--- src/rtl/magnet_cmd_sequencer_if.sv ---
// Button inputs and driver command/status outputs of the electromagnet sequencer.
// No flow control: buttons are raw levels and the outputs are registered status.
interface magnet_cmd_sequencer_if;
    logic       i_grab_btn;
    logic       i_drop_btn;
    logic [1:0] o_mag_cmd;
    logic       o_busy;
    logic       o_holding;
    logic [1:0] o_state_out;

    modport master (
        output i_grab_btn,
        output i_drop_btn,
        input  o_mag_cmd,
        input  o_busy,
        input  o_holding,
        input  o_state_out
    );

    modport slave (
        input  i_grab_btn,
        input  i_drop_btn,
        output o_mag_cmd,
        output o_busy,
        output o_holding,
        output o_state_out
    );
endinterface

--- src/rtl/magnet_cmd_sequencer.sv ---
// Debounced grab/drop buttons drive a HOLD/RELEASE/COOLDOWN magnet sequencer.
// Press-to-command latency is DEBOUNCE_CYCLES+3 edges; no backpressure, extra presses are dropped.
module magnet_cmd_sequencer #(
    parameter int unsigned DEBOUNCE_CYCLES = 500000,
    parameter int unsigned RELEASE_CYCLES  = 50000000,
    parameter int unsigned COOLDOWN_CYCLES = 25000000,
    parameter int unsigned HOLD_TIMEOUT    = 0
) (
    input  logic                  i_clk,
    input  logic                  i_rst,
    magnet_cmd_sequencer_if.slave bus
);

    typedef enum logic [1:0] {
        S_IDLE     = 2'd0,
        S_HOLD     = 2'd1,
        S_RELEASE  = 2'd2,
        S_COOLDOWN = 2'd3
    } state_t;

    localparam logic [31:0] DB_LAST   = 32'(DEBOUNCE_CYCLES - 1);
    localparam logic [31:0] REL_LAST  = 32'(RELEASE_CYCLES - 1);
    localparam logic [31:0] COOL_LAST = 32'(COOLDOWN_CYCLES - 1);
    localparam logic [31:0] HOLD_LAST = 32'(HOLD_TIMEOUT - 1);
    localparam bit          HOLD_EN   = (HOLD_TIMEOUT != 0);

    // Index 0 is grab, index 1 is drop.
    logic [1:0]  w_raw;
    logic [1:0]  r_sync1;
    logic [1:0]  r_sync2;
    logic [1:0]  r_db_level;
    logic [1:0]  r_db_level_q;
    logic [31:0] r_db_cnt [2];
    logic        w_grab_req;
    logic        w_drop_req;

    state_t      r_state;
    logic [31:0] r_phase_cnt;
    logic [31:0] r_hold_cnt;
    logic [1:0]  r_mag_cmd;
    logic        r_busy;
    logic        r_holding;

    assign w_raw = {bus.i_drop_btn, bus.i_grab_btn};

    always_ff @(posedge i_clk or posedge i_rst) begin
        if (i_rst) begin
            r_sync1      <= '0;
            r_sync2      <= '0;
            r_db_level   <= '0;
            r_db_level_q <= '0;
            for (int b = 0; b < 2; b++) begin
                r_db_cnt[b] <= '0;
            end
        end else begin
            r_sync1      <= w_raw;
            r_sync2      <= r_sync1;
            r_db_level_q <= r_db_level;
            for (int b = 0; b < 2; b++) begin
                if (r_sync2[b] != r_db_level[b]) begin
                    if (r_db_cnt[b] == DB_LAST) begin
                        r_db_level[b] <= r_sync2[b];
                        r_db_cnt[b]   <= '0;
                    end else begin
                        r_db_cnt[b] <= r_db_cnt[b] + 32'd1;
                    end
                end else begin
                    r_db_cnt[b] <= '0;
                end
            end
        end
    end

    // Rising edge of the debounced level: one pulse per accepted press.
    assign w_grab_req = r_db_level[0] & ~r_db_level_q[0];
    assign w_drop_req = r_db_level[1] & ~r_db_level_q[1];

    always_ff @(posedge i_clk or posedge i_rst) begin
        if (i_rst) begin
            r_state     <= S_IDLE;
            r_phase_cnt <= '0;
            r_hold_cnt  <= '0;
            r_mag_cmd   <= 2'b00;
            r_busy      <= 1'b0;
            r_holding   <= 1'b0;
        end else begin
            case (r_state)
                S_IDLE: begin
                    if (w_grab_req && !w_drop_req) begin
                        r_state     <= S_HOLD;
                        r_phase_cnt <= '0;
                        r_hold_cnt  <= '0;
                        r_mag_cmd   <= 2'b01;
                        r_busy      <= 1'b1;
                        r_holding   <= 1'b1;
                    end
                end
                S_HOLD: begin
                    if (w_drop_req || (HOLD_EN && r_hold_cnt == HOLD_LAST)) begin
                        r_state     <= S_RELEASE;
                        r_phase_cnt <= '0;
                        r_mag_cmd   <= 2'b10;
                        r_busy      <= 1'b1;
                        r_holding   <= 1'b0;
                    end else if (HOLD_EN) begin
                        r_hold_cnt <= r_hold_cnt + 32'd1;
                    end
                end
                S_RELEASE: begin
                    if (r_phase_cnt == REL_LAST) begin
                        r_state     <= S_COOLDOWN;
                        r_phase_cnt <= '0;
                        r_mag_cmd   <= 2'b00;
                        r_busy      <= 1'b1;
                        r_holding   <= 1'b0;
                    end else begin
                        r_phase_cnt <= r_phase_cnt + 32'd1;
                    end
                end
                S_COOLDOWN: begin
                    // Presses arriving here are discarded, not queued.
                    if (r_phase_cnt == COOL_LAST) begin
                        r_state     <= S_IDLE;
                        r_phase_cnt <= '0;
                        r_mag_cmd   <= 2'b00;
                        r_busy      <= 1'b0;
                        r_holding   <= 1'b0;
                    end else begin
                        r_phase_cnt <= r_phase_cnt + 32'd1;
                    end
                end
                default: begin
                    r_state     <= S_IDLE;
                    r_phase_cnt <= '0;
                    r_mag_cmd   <= 2'b00;
                    r_busy      <= 1'b0;
                    r_holding   <= 1'b0;
                end
            endcase
        end
    end

    assign bus.o_mag_cmd   = r_mag_cmd;
    assign bus.o_busy      = r_busy;
    assign bus.o_holding   = r_holding;
    assign bus.o_state_out = r_state;

endmodule

--- src/flat_wrapper.sv ---
// flat-port wrapper written by rule: the top's interface ports become plain ports
module magnet_cmd_sequencer_flat 
#(
    parameter int unsigned DEBOUNCE_CYCLES = 500000,
    parameter int unsigned RELEASE_CYCLES  = 50000000,
    parameter int unsigned COOLDOWN_CYCLES = 25000000,
    parameter int unsigned HOLD_TIMEOUT    = 0
)
  (i_clk, i_rst, bus_i_grab_btn, bus_i_drop_btn, bus_o_mag_cmd, bus_o_busy, bus_o_holding, bus_o_state_out);
  magnet_cmd_sequencer_if bus_i ();
  input  logic i_clk;
  input  logic i_rst;
  input wire logic [$bits(bus_i.i_grab_btn)-1:0] bus_i_grab_btn;
  input wire logic [$bits(bus_i.i_drop_btn)-1:0] bus_i_drop_btn;
  output wire logic [$bits(bus_i.o_mag_cmd)-1:0] bus_o_mag_cmd;
  output wire logic [$bits(bus_i.o_busy)-1:0] bus_o_busy;
  output wire logic [$bits(bus_i.o_holding)-1:0] bus_o_holding;
  output wire logic [$bits(bus_i.o_state_out)-1:0] bus_o_state_out;
  assign bus_i.i_grab_btn = bus_i_grab_btn;
  assign bus_i.i_drop_btn = bus_i_drop_btn;
  assign bus_o_mag_cmd = bus_i.o_mag_cmd;
  assign bus_o_busy = bus_i.o_busy;
  assign bus_o_holding = bus_i.o_holding;
  assign bus_o_state_out = bus_i.o_state_out;
  magnet_cmd_sequencer #(.DEBOUNCE_CYCLES(DEBOUNCE_CYCLES), .RELEASE_CYCLES(RELEASE_CYCLES), .COOLDOWN_CYCLES(COOLDOWN_CYCLES), .HOLD_TIMEOUT(HOLD_TIMEOUT)) u_core (.i_clk(i_clk), .i_rst(i_rst), .bus(bus_i));
endmodule
--- config.mk ---
export PLATFORM = asap7
export DESIGN_NAME = magnet_cmd_sequencer_flat
export DESIGN_NICKNAME = d
export VERILOG_FILES = /design/src/rtl/magnet_cmd_sequencer_if.sv /design/src/rtl/magnet_cmd_sequencer.sv /design/src/flat_wrapper.sv
export SDC_FILE = /design/constraint.sdc
export NUM_CORES = 1
export LEC_CHECK = 0
export BUFFER_PORTS_ARGS = -buffer_cell BUFx2_ASAP7_75t_R
export CAP_MARGIN = 40
export CORE_UTILIZATION = 55
export CORNER = TC
export DETAILED_ROUTE_END_ITERATION = 10
export PLACE_DENSITY = 0.73
export SKIP_CTS_REPAIR_TIMING = 1
export SYNTH_ARGS = -nofsm -noshare
export SYNTH_HDL_FRONTEND = slang
export SYNTH_SLANG_ARGS = --single-unit
--- constraint.sdc ---
# times in ps, capacitances in fF
create_clock -name i_clk -period 460 [get_ports i_clk]
set_input_delay 0 -clock i_clk [delete_from_list [all_inputs] [get_ports i_clk]]
set_output_delay 0 -clock i_clk [all_outputs]
set_load 0.5 [all_outputs]
==> reports/qor.log, run 1 <==
INFO  critical_path  critical_path.n_buffers_inverters=0
INFO  grt            pin_count_of_the_biggest_net_entering_global_routing=46
INFO  die            site_rows=46
INFO  finish         area_growth=11.3%
INFO  power_and_ir_drop power.clock.fraction=45.8%
INFO  status         run_status=complete, no violations
INFO  synthesis      syn_area=86.0um2
INFO  sta            totalNegativeSetupSlack=0ps
INFO  die            initial_core_util=55.5%
INFO  sta            fin_worst_skew=4.98ps
INFO  critical_path  critical_path.cell_chain=OR5x1, OR3x1, OR3x2, OR4x1, OA211x2
INFO  route          detailroute.via_count=5741
INFO  placement      dp.final_hpwl=1.02mm
INFO  placement      place.port_buffers=9
INFO  die            die_w=14.5um
INFO  sta            min_period_over_period=82.9%
INFO  placement      gp_congestion=0.554
INFO  die            num_io_pins=10
INFO  critical_path  start_kind=flop
INFO  sta            finalMaxSlewViolations=0
INFO  synthesis      synth_top_cells_by_count=DFFASRHQNx1_ASAP7_75t_R, AND3x1_ASAP7_75t_R, NAND2x1_ASAP7_75t_R
INFO  finish         final_design_area_no_fill=95.7um2
INFO  synthesis      synth_seq_cells=109
INFO  power_and_ir_drop p_comb_share=7.0%
INFO  route          drtIter0Drc=125
INFO  finish         fill_cells=799
INFO  clocking       sinks_on_clock_net=109
INFO  grt            via_count_of_the_first_global_routing_pass=5210
INFO  clocking       clk_path_buf_depth=2
INFO  synthesis      synth-async-reset-ratio=100%
INFO  synthesis      most_area_consuming_cells_after_synthesis=DFFASRHQNx1_ASAP7_75t_R, OAI21x1_ASAP7_75t_R, OR4x1_ASAP7_75t_R
INFO  sta            relSlewSlack=53.4%
INFO  synthesis      synth_area_per_cell=0.152um2
INFO  clocking       cts-buffers-inserted=9
INFO  critical_path  critPathSlowestCell=DFFASRHQNx1_ASAP7_75t_R
INFO  synthesis      netlist.top_cell.by_area=DFFASRHQNx1_ASAP7_75t_R
INFO  critical_path  critPathMaxStageDelay=80ps
INFO  route          ant_nets=0
INFO  finish         insertedDiodeCount=0
INFO  die            die_h=14.5um
INFO  route          post_drt_via_cell_ratio=7.31
INFO  sta            post_layout_minimum_cycle_time=381ps
INFO  clocking       clockRootBuffer=BUFx4_ASAP7_75t_R
INFO  grt            global_route_wire_length_before_repair=2.39mm
INFO  die            dieArea=210um2
INFO  synthesis      yosysUniqueCellTypes=34
INFO  finish         fin_nets=692
INFO  grt            grt_util_all_layers=8.48%
INFO  placement      dpl_cell_area=92.9um2
INFO  route          routed_wirelength=1.43mm
INFO  sta            hold-worst-slack=4.14ps
INFO  route          avgRoutedWirePerCell=1.82um
INFO  synthesis      count_of_mapped_cells_out_of_synthesis=567
INFO  route          firstDrtPassIters=4
INFO  sta            rsz0062_at_grt=false
INFO  critical_path  crit_path_max_fanout=15
INFO  power_and_ir_drop total_leakage_power=65.8nW
INFO  power_and_ir_drop power.switching=0.111mW
INFO  power_and_ir_drop power.ir.vdd_worst=0.00191V
INFO  clocking       cts_max_level=3
INFO  critical_path  timing.critical_path.arrival=444ps
INFO  sta            final-setup-viol-count=0
INFO  min_path       hold_path_class=in -> async
INFO  route          detail_route.drc_violations=0
INFO  die            core_region=155um2
INFO  critical_path  crit_family=simple AND/OR/NAND/NOR gates
INFO  synthesis      ys.flop_type=DFFASRHQNx1_ASAP7_75t_R
INFO  critical_path  critPathKind=reg -> reg
INFO  power_and_ir_drop p_per_area=3480nW/um2
INFO  clocking       tritoncts_clock_tree=done
INFO  power_and_ir_drop p_seq_share=47.2%
INFO  grt            remaining_global_route_overflow=0
INFO  sta            achievable_frequency=2620MHz
INFO  synthesis      yosysMostFrequentCell=DFFASRHQNx1_ASAP7_75t_R
INFO  synthesis      yosys_warnings=1
INFO  critical_path  crit_required=522ps
INFO  power_and_ir_drop power.switching_fraction=33.2%
INFO  clocking       clkSlewWorstSetupHoldPaths=30ps
INFO  finish         layout-drive-gt1-share=21.1%
INFO  synthesis      yosys.area.top_type_share=48.0%
INFO  power_and_ir_drop internal_power=0.223mW
INFO  sta            timing_worst_slew_pin_value=149ps
INFO  run            max-cap-violations=0
INFO  sta            final_report_hold_violation_count=0
INFO  synthesis      ys_seq_area_share=48.0%
INFO  clocking       clk-insertion-delay-late=68ps
INFO  critical_path  setup_crit_end_kind=flop
[routing by layer]
layer  global-route usage (%)  up-vias  wire length, um
M1                          -     2161                -
M2                       19.6     3277              534
M3                       18.0      293              773
M4                       2.28       10              110
M5                       1.40        0               12
M6                          0        0                0
M7                          0        -                0
[per-stage QoR]
| stage | std cells | setup slack, ps | utilization, % | power, mW |
|---|---|---|---|---|
| 2_1_floorplan | 675 | 131 | - | 0.181 |
| 3_3_place_gp | 754 | 97.0 | 59.7 | 0.183 |
| 3_5_place_dp | 755 | 88.8 | 60.0 | 0.184 |
| 4_1_cts | 771 | 82.4 | 61.1 | 0.334 |
| 5_1_grt | 785 | 73.0 | 61.8 | 0.346 |
| 6_report | 785 | 78.7 | 61.8 | 0.334 |
[cells in the final DEF (no fill, tap or decap), types with 21 or more instances in the layout]
master / count
AND3x1_ASAP7_75t_R: 45
AND4x1_ASAP7_75t_R: 21
BUFx2_ASAP7_75t_R: 25
DFFASRHQNx1_ASAP7_75t_R: 109
INVx1_ASAP7_75t_R: 40
NAND2x1_ASAP7_75t_R: 44
OAI21x1_ASAP7_75t_R: 36
OR2x2_ASAP7_75t_R: 32
OR3x1_ASAP7_75t_R: 40
OR4x1_ASAP7_75t_R: 40
TIEHIx1_ASAP7_75t_R: 109
[sequential cells by signal, indices dropped and copies added (netlist names)]
register                flops
u_core.bus.o_holding        1
u_core.r_db_level           2
u_core.bus.o_busy           1
u_core.r_sync2              2
u_core.bus.o_mag_cmd        1
u_core.bus.o_state_out      2
u_core.r_db_level_q         2
u_core.r_db_cnt            64
u_core.r_sync1              2
u_core.r_phase_cnt         32
[cell type report]
type	instances	area [um2]	area share (%)
Sequential cell	109	41.3	43.2
Multi-Input combinational cell	388	40.6	42.5
Tie cell	109	4.77	4.98
Tap cell	92	2.68	2.80
Timing Repair Buffer	29	2.67	2.79
Inverter	42	1.88	1.96
Clock buffer	13	1.44	1.51
Clock inverter	3	0.335	0.350
[final timing paths]
| kind | cells after the start | end | from | slack, ps |
|---|---|---|---|---|
| min in group i_clk | 6 | u_core.r_sync1[1] | bus_i_drop_btn | 14 |
| max in group asynchronous | 7 | u_core.r_db_cnt[18] | i_rst | 384 |
| setup reg to reg | 5 | u_core.r_db_cnt[58] | u_core.r_db_cnt[32] | 79 |
| setup / recovery | 5 | u_core.r_db_cnt[58] | u_core.r_db_cnt[32] | 79 |
| hold / removal | 6 | u_core.r_db_cnt[49] | i_rst | 4 |
| hold reg to reg | 1 | u_core.r_sync2[0] | u_core.r_sync1[0] | 43 |
[logic make-up after synthesis]
logic type                synth area share [%]
and+or+nand+nor                           30.0
DFF                                       48.0
AOI/OAI and AO/OA                         14.6
buffers and inverters                     4.68
xor gates and xnor gates                  2.61
other                                   0.0508
[power by group through the flow]
stage | clock, mW | combinational, mW | sequential, mW
2_1_floorplan | 0 | 0.0176 | 0.163
4_1_cts | 0.155 | 0.0212 | 0.158
5_1_grt | 0.163 | 0.0251 | 0.158
6_report | 0.153 | 0.0234 | 0.158
3_3_place_gp | 0 | 0.0198 | 0.163
3_5_place_dp | 0 | 0.0211 | 0.163
[tightest hold or removal path: stages]
cell                delay, ps
BUFx2_ASAP7_75t_R          15
BUFx2_ASAP7_75t_R          17
BUFx2_ASAP7_75t_R          17
BUFx2_ASAP7_75t_R          19
INVx3_ASAP7_75t_R           9
BUFx24_ASAP7_75t_R         26
(Power assumes the default switching activity.)
==> run 2: changes to the inputs <==
--- a/config.mk
+++ b/config.mk
@@ -10,7 +10,7 @@
 export CORE_UTILIZATION = 55
 export CORNER = TC
 export DETAILED_ROUTE_END_ITERATION = 10
-export PLACE_DENSITY = 0.73
+export PLACE_DENSITY = 0.76
 export SKIP_CTS_REPAIR_TIMING = 1
 export SYNTH_ARGS = -nofsm -noshare
 export SYNTH_HDL_FRONTEND = slang
==> constraint.sdc (replaced) <==
# times in ps, capacitances in fF
create_clock -name i_clk -period 340 [get_ports i_clk]
set_input_delay 0 -clock i_clk [delete_from_list [all_inputs] [get_ports i_clk]]
set_output_delay 0 -clock i_clk [all_outputs]
set_load 0.5 [all_outputs]
==> run 2 against run 1 <==
Against the previous run:
- first-iteration DRC count grew 78%
- worst setup slack lost 73 ps
- non-clock buffer count rose by 31
- sequential power up 34%
- via count up 2.9%
- total power up 33%
- register-to-register slack worse by 73 ps
==> reports/qor.log, run 2 (synthesis gave the netlist of run 1 again) <==
INFO  finish         layout-drive-gt1-share=24.7% [+3.7 points]
INFO  die            core_region=155um2 [unchanged]
INFO  sta            finalWorstSetupSlack=5.33ps [-73.3 ps]
INFO  critical_path  crit_required=393ps [-130 ps]
INFO  grt            global_route_wire_length_before_repair=2.41mm [+0.75%]
INFO  placement      dp.final_hpwl=1.03mm [+0.14%]
INFO  finish         reg.largest.list=u_core.r_db_cnt: 64 flops, u_core.r_phase_cnt: 32 flops
INFO  sta            finalMaxSlewViolations=0 [unchanged]
INFO  clocking       cts_max_level=3 [unchanged]
INFO  power_and_ir_drop total_leakage_power=71.5nW [+8.7%]
INFO  route          detail_route.drc_violations=0 [unchanged]
INFO  sta            timing_worst_slew_pin_value=192ps [+43.0 ps]
INFO  critical_path  worstReg2RegEnd=u_core.r_db_cnt[13]
INFO  critical_path  critPathKind=reg -> reg
INFO  critical_path  start_kind=flop
INFO  sta            final_report_hold_violation_count=0 [unchanged]
INFO  route          firstDrtPassIters=4 [unchanged]
INFO  critical_path  critical_path_depth=6 [+1]
INFO  status         run_status=complete, no violations
INFO  finish         area_growth=14.3%
INFO  power_and_ir_drop internal_power=0.288mW [+29%]
INFO  route          routed_wirelength=1.45mm [+1.7%]
INFO  power_and_ir_drop finalPower=0.445mW [+33%]
INFO  sta            relSlewSlack=40.0% [-13 points]
INFO  power_and_ir_drop p_per_area=4530nW/um2 [+30%]
INFO  run            max-cap-violations=0 [unchanged]
INFO  power_and_ir_drop power.ir.vdd_worst=0.00200V [+4.5%]
INFO  die            die_w=14.5um [unchanged]
INFO  clocking       tritoncts_clock_tree=done
INFO  placement      preCtsSetupSlack=-5.95ps [-94.7 ps]
INFO  power_and_ir_drop power.switching=0.157mW [+42%]
INFO  min_path       hold_path_class=in -> async
INFO  grt            via_count_of_the_first_global_routing_pass=5270 [+1.2%]
INFO  placement      gp_congestion=0.556 [+0.45%]
INFO  route          ant_nets=0 [unchanged]
INFO  critical_path  critical_path.n_buffers_inverters=1 [+1]
INFO  grt            remaining_global_route_overflow=0 [unchanged]
INFO  finish         fin_nets=723 [+4.5%]
INFO  grt            grt_util_all_layers=8.52% [+0.048 points]
INFO  die            site_rows=46 [unchanged]
INFO  critical_path  timing.critical_path.arrival=387ps [-56 ps]
INFO  die            num_io_pins=10 [unchanged]
INFO  clocking       clk_path_buf_depth=2 [unchanged]
INFO  critical_path  setup_crit_end_kind=flop
INFO  critical_path  critPathMaxStageDelay=67ps [-13 ps]
INFO  die            dieArea=210um2 [unchanged]
INFO  power_and_ir_drop p_comb_share=7.6% [+0.6 points]
INFO  power_and_ir_drop power.clock.fraction=44.8% [-1.0 points]
INFO  route          post_drt_via_cell_ratio=7.24 [-1.0%]
INFO  sta            fin_worst_skew=5.80ps [+0.819 ps]
INFO  route          avgRoutedWirePerCell=1.78um [-2.2%]
INFO  die            die_h=14.5um [unchanged]
INFO  sta            post_layout_minimum_cycle_time=335ps [-46.7 ps]
INFO  finish         mostFrequentLayoutCells=DFFASRHQNx1_ASAP7_75t_R, TIEHIx1_ASAP7_75t_R, AND3x1_ASAP7_75t_R
INFO  placement      dpl_cell_area=95.4um2 [+2.7%]
INFO  placement      place.port_buffers=9 [unchanged]
INFO  critical_path  critical_path.cell_chain=OR5x1, OR3x2, BUFx3, OR4x1, XOR2x2, AND2x2
INFO  critical_path  path_depth_of_the_worst_reg2reg_path=6 [+1]
INFO  sta            rsz0062_at_grt=false
INFO  sta            achievable_frequency=2990MHz [+14%]
INFO  die            initial_core_util=55.5% [unchanged]
INFO  clocking       clkSlewWorstSetupHoldPaths=30ps [about the same]
INFO  grt            pin_count_of_the_biggest_net_entering_global_routing=91 [+98%]
INFO  critical_path  crit_family=simple AND/OR/NAND/NOR gates
INFO  critical_path  crit_path_max_fanout=8 [-7]
INFO  finish         insertedDiodeCount=0 [unchanged]
INFO  finish         largest_register=u_core.r_db_cnt
INFO  critical_path  critPathSlowestCell=OR5x1_ASAP7_75t_R
INFO  sta            final-setup-viol-count=0 [unchanged]
INFO  clocking       sinks_on_clock_net=109 [unchanged]
INFO  critical_path  critical_path.reg2reg.startpoint=u_core.r_db_cnt[0]
INFO  route          detailroute.via_count=5907 [+2.9%]
INFO  power_and_ir_drop power.switching_fraction=35.3% [+2.1 points]
INFO  clocking       cts-buffers-inserted=9 [unchanged]
INFO  power_and_ir_drop p_seq_share=47.6% [+0.4 points]
INFO  sta            min_period_over_period=98.4% [+16 points]
INFO  route          drtIter0Drc=223 [+78%]
INFO  critical_path  worst-r2r-setup-slack=5ps [-73 ps]
INFO  finish         largest_register_ff_count=64 [unchanged]
INFO  clocking       clk-insertion-delay-late=68ps [about the same]
INFO  finish         final_design_area_no_fill=98.3um2 [+2.7%]
INFO  clocking       clockRootBuffer=BUFx4_ASAP7_75t_R
==> run 2: changes by cell type in the layout (fill, tap and decap cells not counted) <==
cell and delta:
BUFx10_ASAP7_75t_R -1, OR3x1_ASAP7_75t_R -2, BUFx2_ASAP7_75t_R -2, INVx6_ASAP7_75t_R -1
CKINVDCx5p33_ASAP7_75t_R +1, OR3x2_ASAP7_75t_R +2, BUFx3_ASAP7_75t_R +30, BUFx24_ASAP7_75t_R -1
INVx3_ASAP7_75t_R +3, BUFx6f_ASAP7_75t_R +2
==> run 2: how the worst max path moves through the flow <==
stage                     endpoint  slack (ps)           startpoint
2_1_floorplan  u_core.r_db_cnt[60]          11  u_core.r_db_cnt[42]
3_3_place_gp   u_core.r_db_cnt[13]           2   u_core.r_db_cnt[4]
3_5_place_dp   u_core.r_db_cnt[29]          -6   u_core.r_db_cnt[4]
4_1_cts        u_core.r_db_cnt[13]          -8   u_core.r_db_cnt[4]
5_1_grt        u_core.r_db_cnt[13]         0.5   u_core.r_db_cnt[0]
6_report       u_core.r_db_cnt[13]           5   u_core.r_db_cnt[0]
==> run 2: power by group through the flow <==
stage               clock, mW  sequential, mW  combinational (mW)
floorplan                   0           0.221              0.0238
global placement            0           0.219              0.0305
detailed placement          0           0.219              0.0308
CTS                     0.202           0.212              0.0308
global route            0.212           0.212              0.0364
finish                  0.199           0.212              0.0338
==> run 2: routing by layer <==
metal  global-route usage [%]  routed length (um)  part of all wire (%)  vias up
M6                          0                   0                     0        0
M5                       2.18                  21                   1.4        0
M1                          -                   -                     -     2223
M2                       20.3                 562                    39     3378
M4                       1.45                  96                   6.6       21
M3                       17.7                 774                    53      285
M7                          0                   0                     0        -
==> run 2: through the flow <==
stage	util [%]	TNS, ps	hold WS, ps	std cells
floorplan	-	0	-10.4	675
global placement	61.6	0	5.60	786
detailed placement	61.6	-21.0	5.58	786
finish	63.5	0	9.26	816
CTS	62.8	-23.3	-73.2	802
global route	63.5	0	9.70	816
==> run 2: area by class of cell <==
cell class,instances,area (um2)
Tie cell,109,4.77
Clock inverter,6,0.758
Sequential cell,109,41.3
Tap cell,92,2.68
Inverter,42,1.88
Multi-Input combinational cell,388,40.7
Timing Repair Buffer,60,5.15
Fill cell,777,56.6
Clock buffer,10,1.09
==> run 2: tightest hold or removal path, delay by kind of cell <==
kind,cells,cell delay [ps]
buffers and inverters,6,117
==> run 3: changes to the inputs <==
--- a/config.mk
+++ b/config.mk
@@ -11,6 +11,7 @@
 export CORNER = TC
 export DETAILED_ROUTE_END_ITERATION = 10
 export PLACE_DENSITY = 0.76
+export REMOVE_ABC_BUFFERS = 1
 export SKIP_CTS_REPAIR_TIMING = 1
 export SYNTH_ARGS = -nofsm -noshare
 export SYNTH_HDL_FRONTEND = slang
==> run 3 against run 2 <==
Against the previous run:
- non-clock buffer count unchanged
- fmax up 1.1%
- critical endpoint is now u_core.r_db_cnt[56]
- hold slack got worse by 3.2 ps
- highest routed layer unchanged
- combinational power up 4%
- count of clock-buffer cells in the layout up 1
==> reports/qor.log, run 3 (synthesis gave the netlist of run 1 again) <==
INFO  die            die_w=14.5um [unchanged]
INFO  grt            pin_count_of_the_biggest_net_entering_global_routing=57 [-37%]
INFO  route          detail_route.drc_violations=0 [unchanged]
INFO  route          firstDrtPassIters=4 [unchanged]
INFO  placement      place.detailed.instances=785 [-0.13%]
INFO  run            max-cap-violations=0 [unchanged]
INFO  sta            final_report_hold_violation_count=0 [unchanged]
INFO  grt            grt_util_all_layers=8.72% [+0.19 points]
INFO  route          post_drt_via_cell_ratio=7.20 [-0.59%]
INFO  die            dieArea=210um2 [unchanged]
INFO  placement      place.port_buffers=9 [unchanged]
INFO  route          avgRoutedWirePerCell=1.81um [+1.4%]
INFO  die            die_h=14.5um [unchanged]
INFO  clocking       cts_max_level=3 [unchanged]
INFO  route          detailroute.via_count=5872 [-0.59%]
INFO  critical_path  critPathMaxStageDelay=75ps [+7 ps]
INFO  sta            final-setup-viol-count=0 [unchanged]
INFO  sta            finalWorstSetupSlack=8.90ps [+3.57 ps]
INFO  sta            rsz0062_at_grt=false
INFO  power_and_ir_drop power.ir.vdd_worst=0.00243V [+22%]
INFO  sta            relSlewSlack=66.7% [+27 points]
INFO  critical_path  critPathKind=reg -> reg
INFO  die            initial_core_util=55.5% [unchanged]
INFO  clocking       clockRootBuffer=BUFx4_ASAP7_75t_R
INFO  finish         area_growth=14.4%
INFO  placement      dpl_cell_area=95.2um2 [-0.27%]
INFO  critical_path  timing.critical_path.arrival=382ps [-5 ps]
INFO  placement      preCtsSetupSlack=6.28ps [+12.2 ps]
INFO  finish         final_design_area_no_fill=98.4um2 [+0.12%]
INFO  finish         largest_register_ff_count=64 [unchanged]
INFO  critical_path  worstReg2RegEnd=u_core.r_db_cnt[56]
INFO  die            core_region=155um2 [unchanged]
INFO  placement      gp_congestion=0.558 [+0.32%]
INFO  sta            post_layout_minimum_cycle_time=331ps [-3.57 ps]
INFO  grt            via_count_of_the_first_global_routing_pass=5446 [+3.3%]
INFO  power_and_ir_drop p_comb_share=7.8% [+0.2 points]
INFO  grt            global_route_wire_length_before_repair=2.44mm [+1.5%]
INFO  power_and_ir_drop power.switching_fraction=34.9% [-0.41 points]
INFO  sta            achievable_frequency=3020MHz [+1.1%]
INFO  sta            min_period_over_period=97.4% [-1.0 points]
INFO  finish         reg.largest.list=u_core.r_db_cnt: 64 flops, u_core.r_phase_cnt: 32 flops
INFO  clocking       clk-insertion-delay-late=70ps [about the same]
INFO  sta            timing_worst_slew_pin_value=107ps [-85.4 ps]
INFO  grt            remaining_global_route_overflow=0 [unchanged]
INFO  finish         layout-drive-gt1-share=24.6% [-0.14 points]
INFO  clocking       sinks_on_clock_net=109 [unchanged]
INFO  clocking       clk_path_buf_depth=2 [unchanged]
INFO  route          drtIter0Drc=237 [+6.3%]
INFO  placement      dp.final_hpwl=1.05mm [+2.7%]
INFO  status         run_status=complete, no violations
INFO  critical_path  crit_required=391ps [-2 ps]
INFO  sta            fin_worst_skew=5.88ps [+0.0798 ps]
INFO  clocking       clkSlewWorstSetupHoldPaths=34ps [+3 ps]
INFO  clocking       tritoncts_clock_tree=done
INFO  critical_path  critical_path.n_buffers_inverters=1 [unchanged]
INFO  critical_path  crit_family=simple AND/OR/NAND/NOR gates
INFO  critical_path  worst-r2r-setup-slack=9ps [+4 ps]
INFO  finish         insertedDiodeCount=0 [unchanged]
INFO  power_and_ir_drop p_seq_share=47.0% [-0.6 points]
INFO  min_path       hold_path_class=in -> async
INFO  critical_path  critical_path.cell_chain=OR4x1, OR5x1, OR3x2, BUFx3, OAI21x1, AND3x1
INFO  finish         final_cells=816 [unchanged]
INFO  power_and_ir_drop power.switching=0.157mW [+0.21%]
INFO  power_and_ir_drop power.clock.fraction=45.2% [+0.4 points]
INFO  critical_path  crit_path_max_fanout=8 [unchanged]
INFO  finish         fin_nets=723 [unchanged]
INFO  critical_path  setup_crit_end_kind=flop
INFO  critical_path  critPathSlowestCell=DFFASRHQNx1_ASAP7_75t_R
INFO  finish         largest_register=u_core.r_db_cnt
INFO  critical_path  critical_path.reg2reg.startpoint=u_core.r_db_cnt[45]
INFO  finish         mostFrequentLayoutCells=DFFASRHQNx1_ASAP7_75t_R, TIEHIx1_ASAP7_75t_R, AND3x1_ASAP7_75t_R
INFO  route          ant_nets=0 [unchanged]
INFO  clocking       cts-buffers-inserted=9 [unchanged]
INFO  power_and_ir_drop total_leakage_power=71.1nW [-0.47%]
INFO  critical_path  start_kind=flop
INFO  power_and_ir_drop internal_power=0.294mW [+2.0%]
INFO  die            num_io_pins=10 [unchanged]
INFO  critical_path  path_depth_of_the_worst_reg2reg_path=6 [unchanged]
INFO  route          routed_wirelength=1.48mm [+1.4%]
INFO  die            site_rows=46 [unchanged]
INFO  sta            finalMaxSlewViolations=0 [unchanged]
INFO  power_and_ir_drop p_per_area=4580nW/um2 [+1.2%]
==> run 3: area by class of cell <==
cell class | count | area, um2
tap | 92 | 2.68
clock inverter | 5 | 0.729
clock buffer | 11 | 1.20
inverter | 42 | 1.88
timing repair buffer | 60 | 5.21
sequential | 109 | 41.3
tie | 109 | 4.77
fill | 791 | 56.5
multi-input combinational | 388 | 40.7
==> run 3: worst max-delay path by stage <==
stage | start | endpoint | slack (ps) | cells past startpoint
3_3_place_gp | u_core.r_db_cnt[4] | u_core.r_db_cnt[30] | 14 | 5
4_1_cts | u_core.r_db_cnt[4] | u_core.r_db_cnt[29] | 4 | 5
2_1_floorplan | u_core.bus.o_state_out[0] | u_core.r_phase_cnt[12] | -27 | 5
5_1_grt | u_core.r_db_cnt[45] | u_core.r_db_cnt[56] | 5 | 6
6_report | u_core.r_db_cnt[45] | u_core.r_db_cnt[56] | 9 | 6
3_5_place_dp | u_core.r_db_cnt[4] | u_core.r_db_cnt[29] | 6 | 5
==> run 3: power by group through the flow <==
stage | combinational [mW] | sequential, mW | clock, mW
floorplan | 0.0230 | 0.221 | 0
global placement | 0.0304 | 0.220 | 0
detailed placement | 0.0308 | 0.220 | 0
CTS | 0.0309 | 0.212 | 0.206
global route | 0.0375 | 0.212 | 0.217
finish | 0.0352 | 0.212 | 0.204
==> run 3: per-layer routing <==
metal / up-vias / wire length (um) / global-route usage (%) / part of all wire, %
M4: 12 / 108 / 2.24 / 7.3
M1: 2223 / - / - / -
M3: 288 / 803 / 18.8 / 54
M6: 0 / 0 / 0 / 0
M5: 0 / 14 / 1.67 / 0.95
M7: - / 0 / 0 / 0
M2: 3349 / 548 / 19.6 / 37
==> run 3: stage by stage <==
step	total power, mW	utilization, %	TNS, ps	hold WS, ps
after floorplan	0.244	-	-350	-10.4
after global placement	0.250	61.4	0	5.54
final	0.451	63.5	0	6.11
after detailed placement	0.250	61.4	0	5.68
after global routing	0.467	63.5	0	5.43
after CTS	0.449	62.7	0	-75.2
==> run 3: worst register-to-register path, delay by kind of cell (launching register included) <==
family                 cells  stage delay (ps)
AOI/OAI and AO/OA          1               16
buffers and inverters      1               36
DFF                        1               75
and+or+nand+nor            4              186
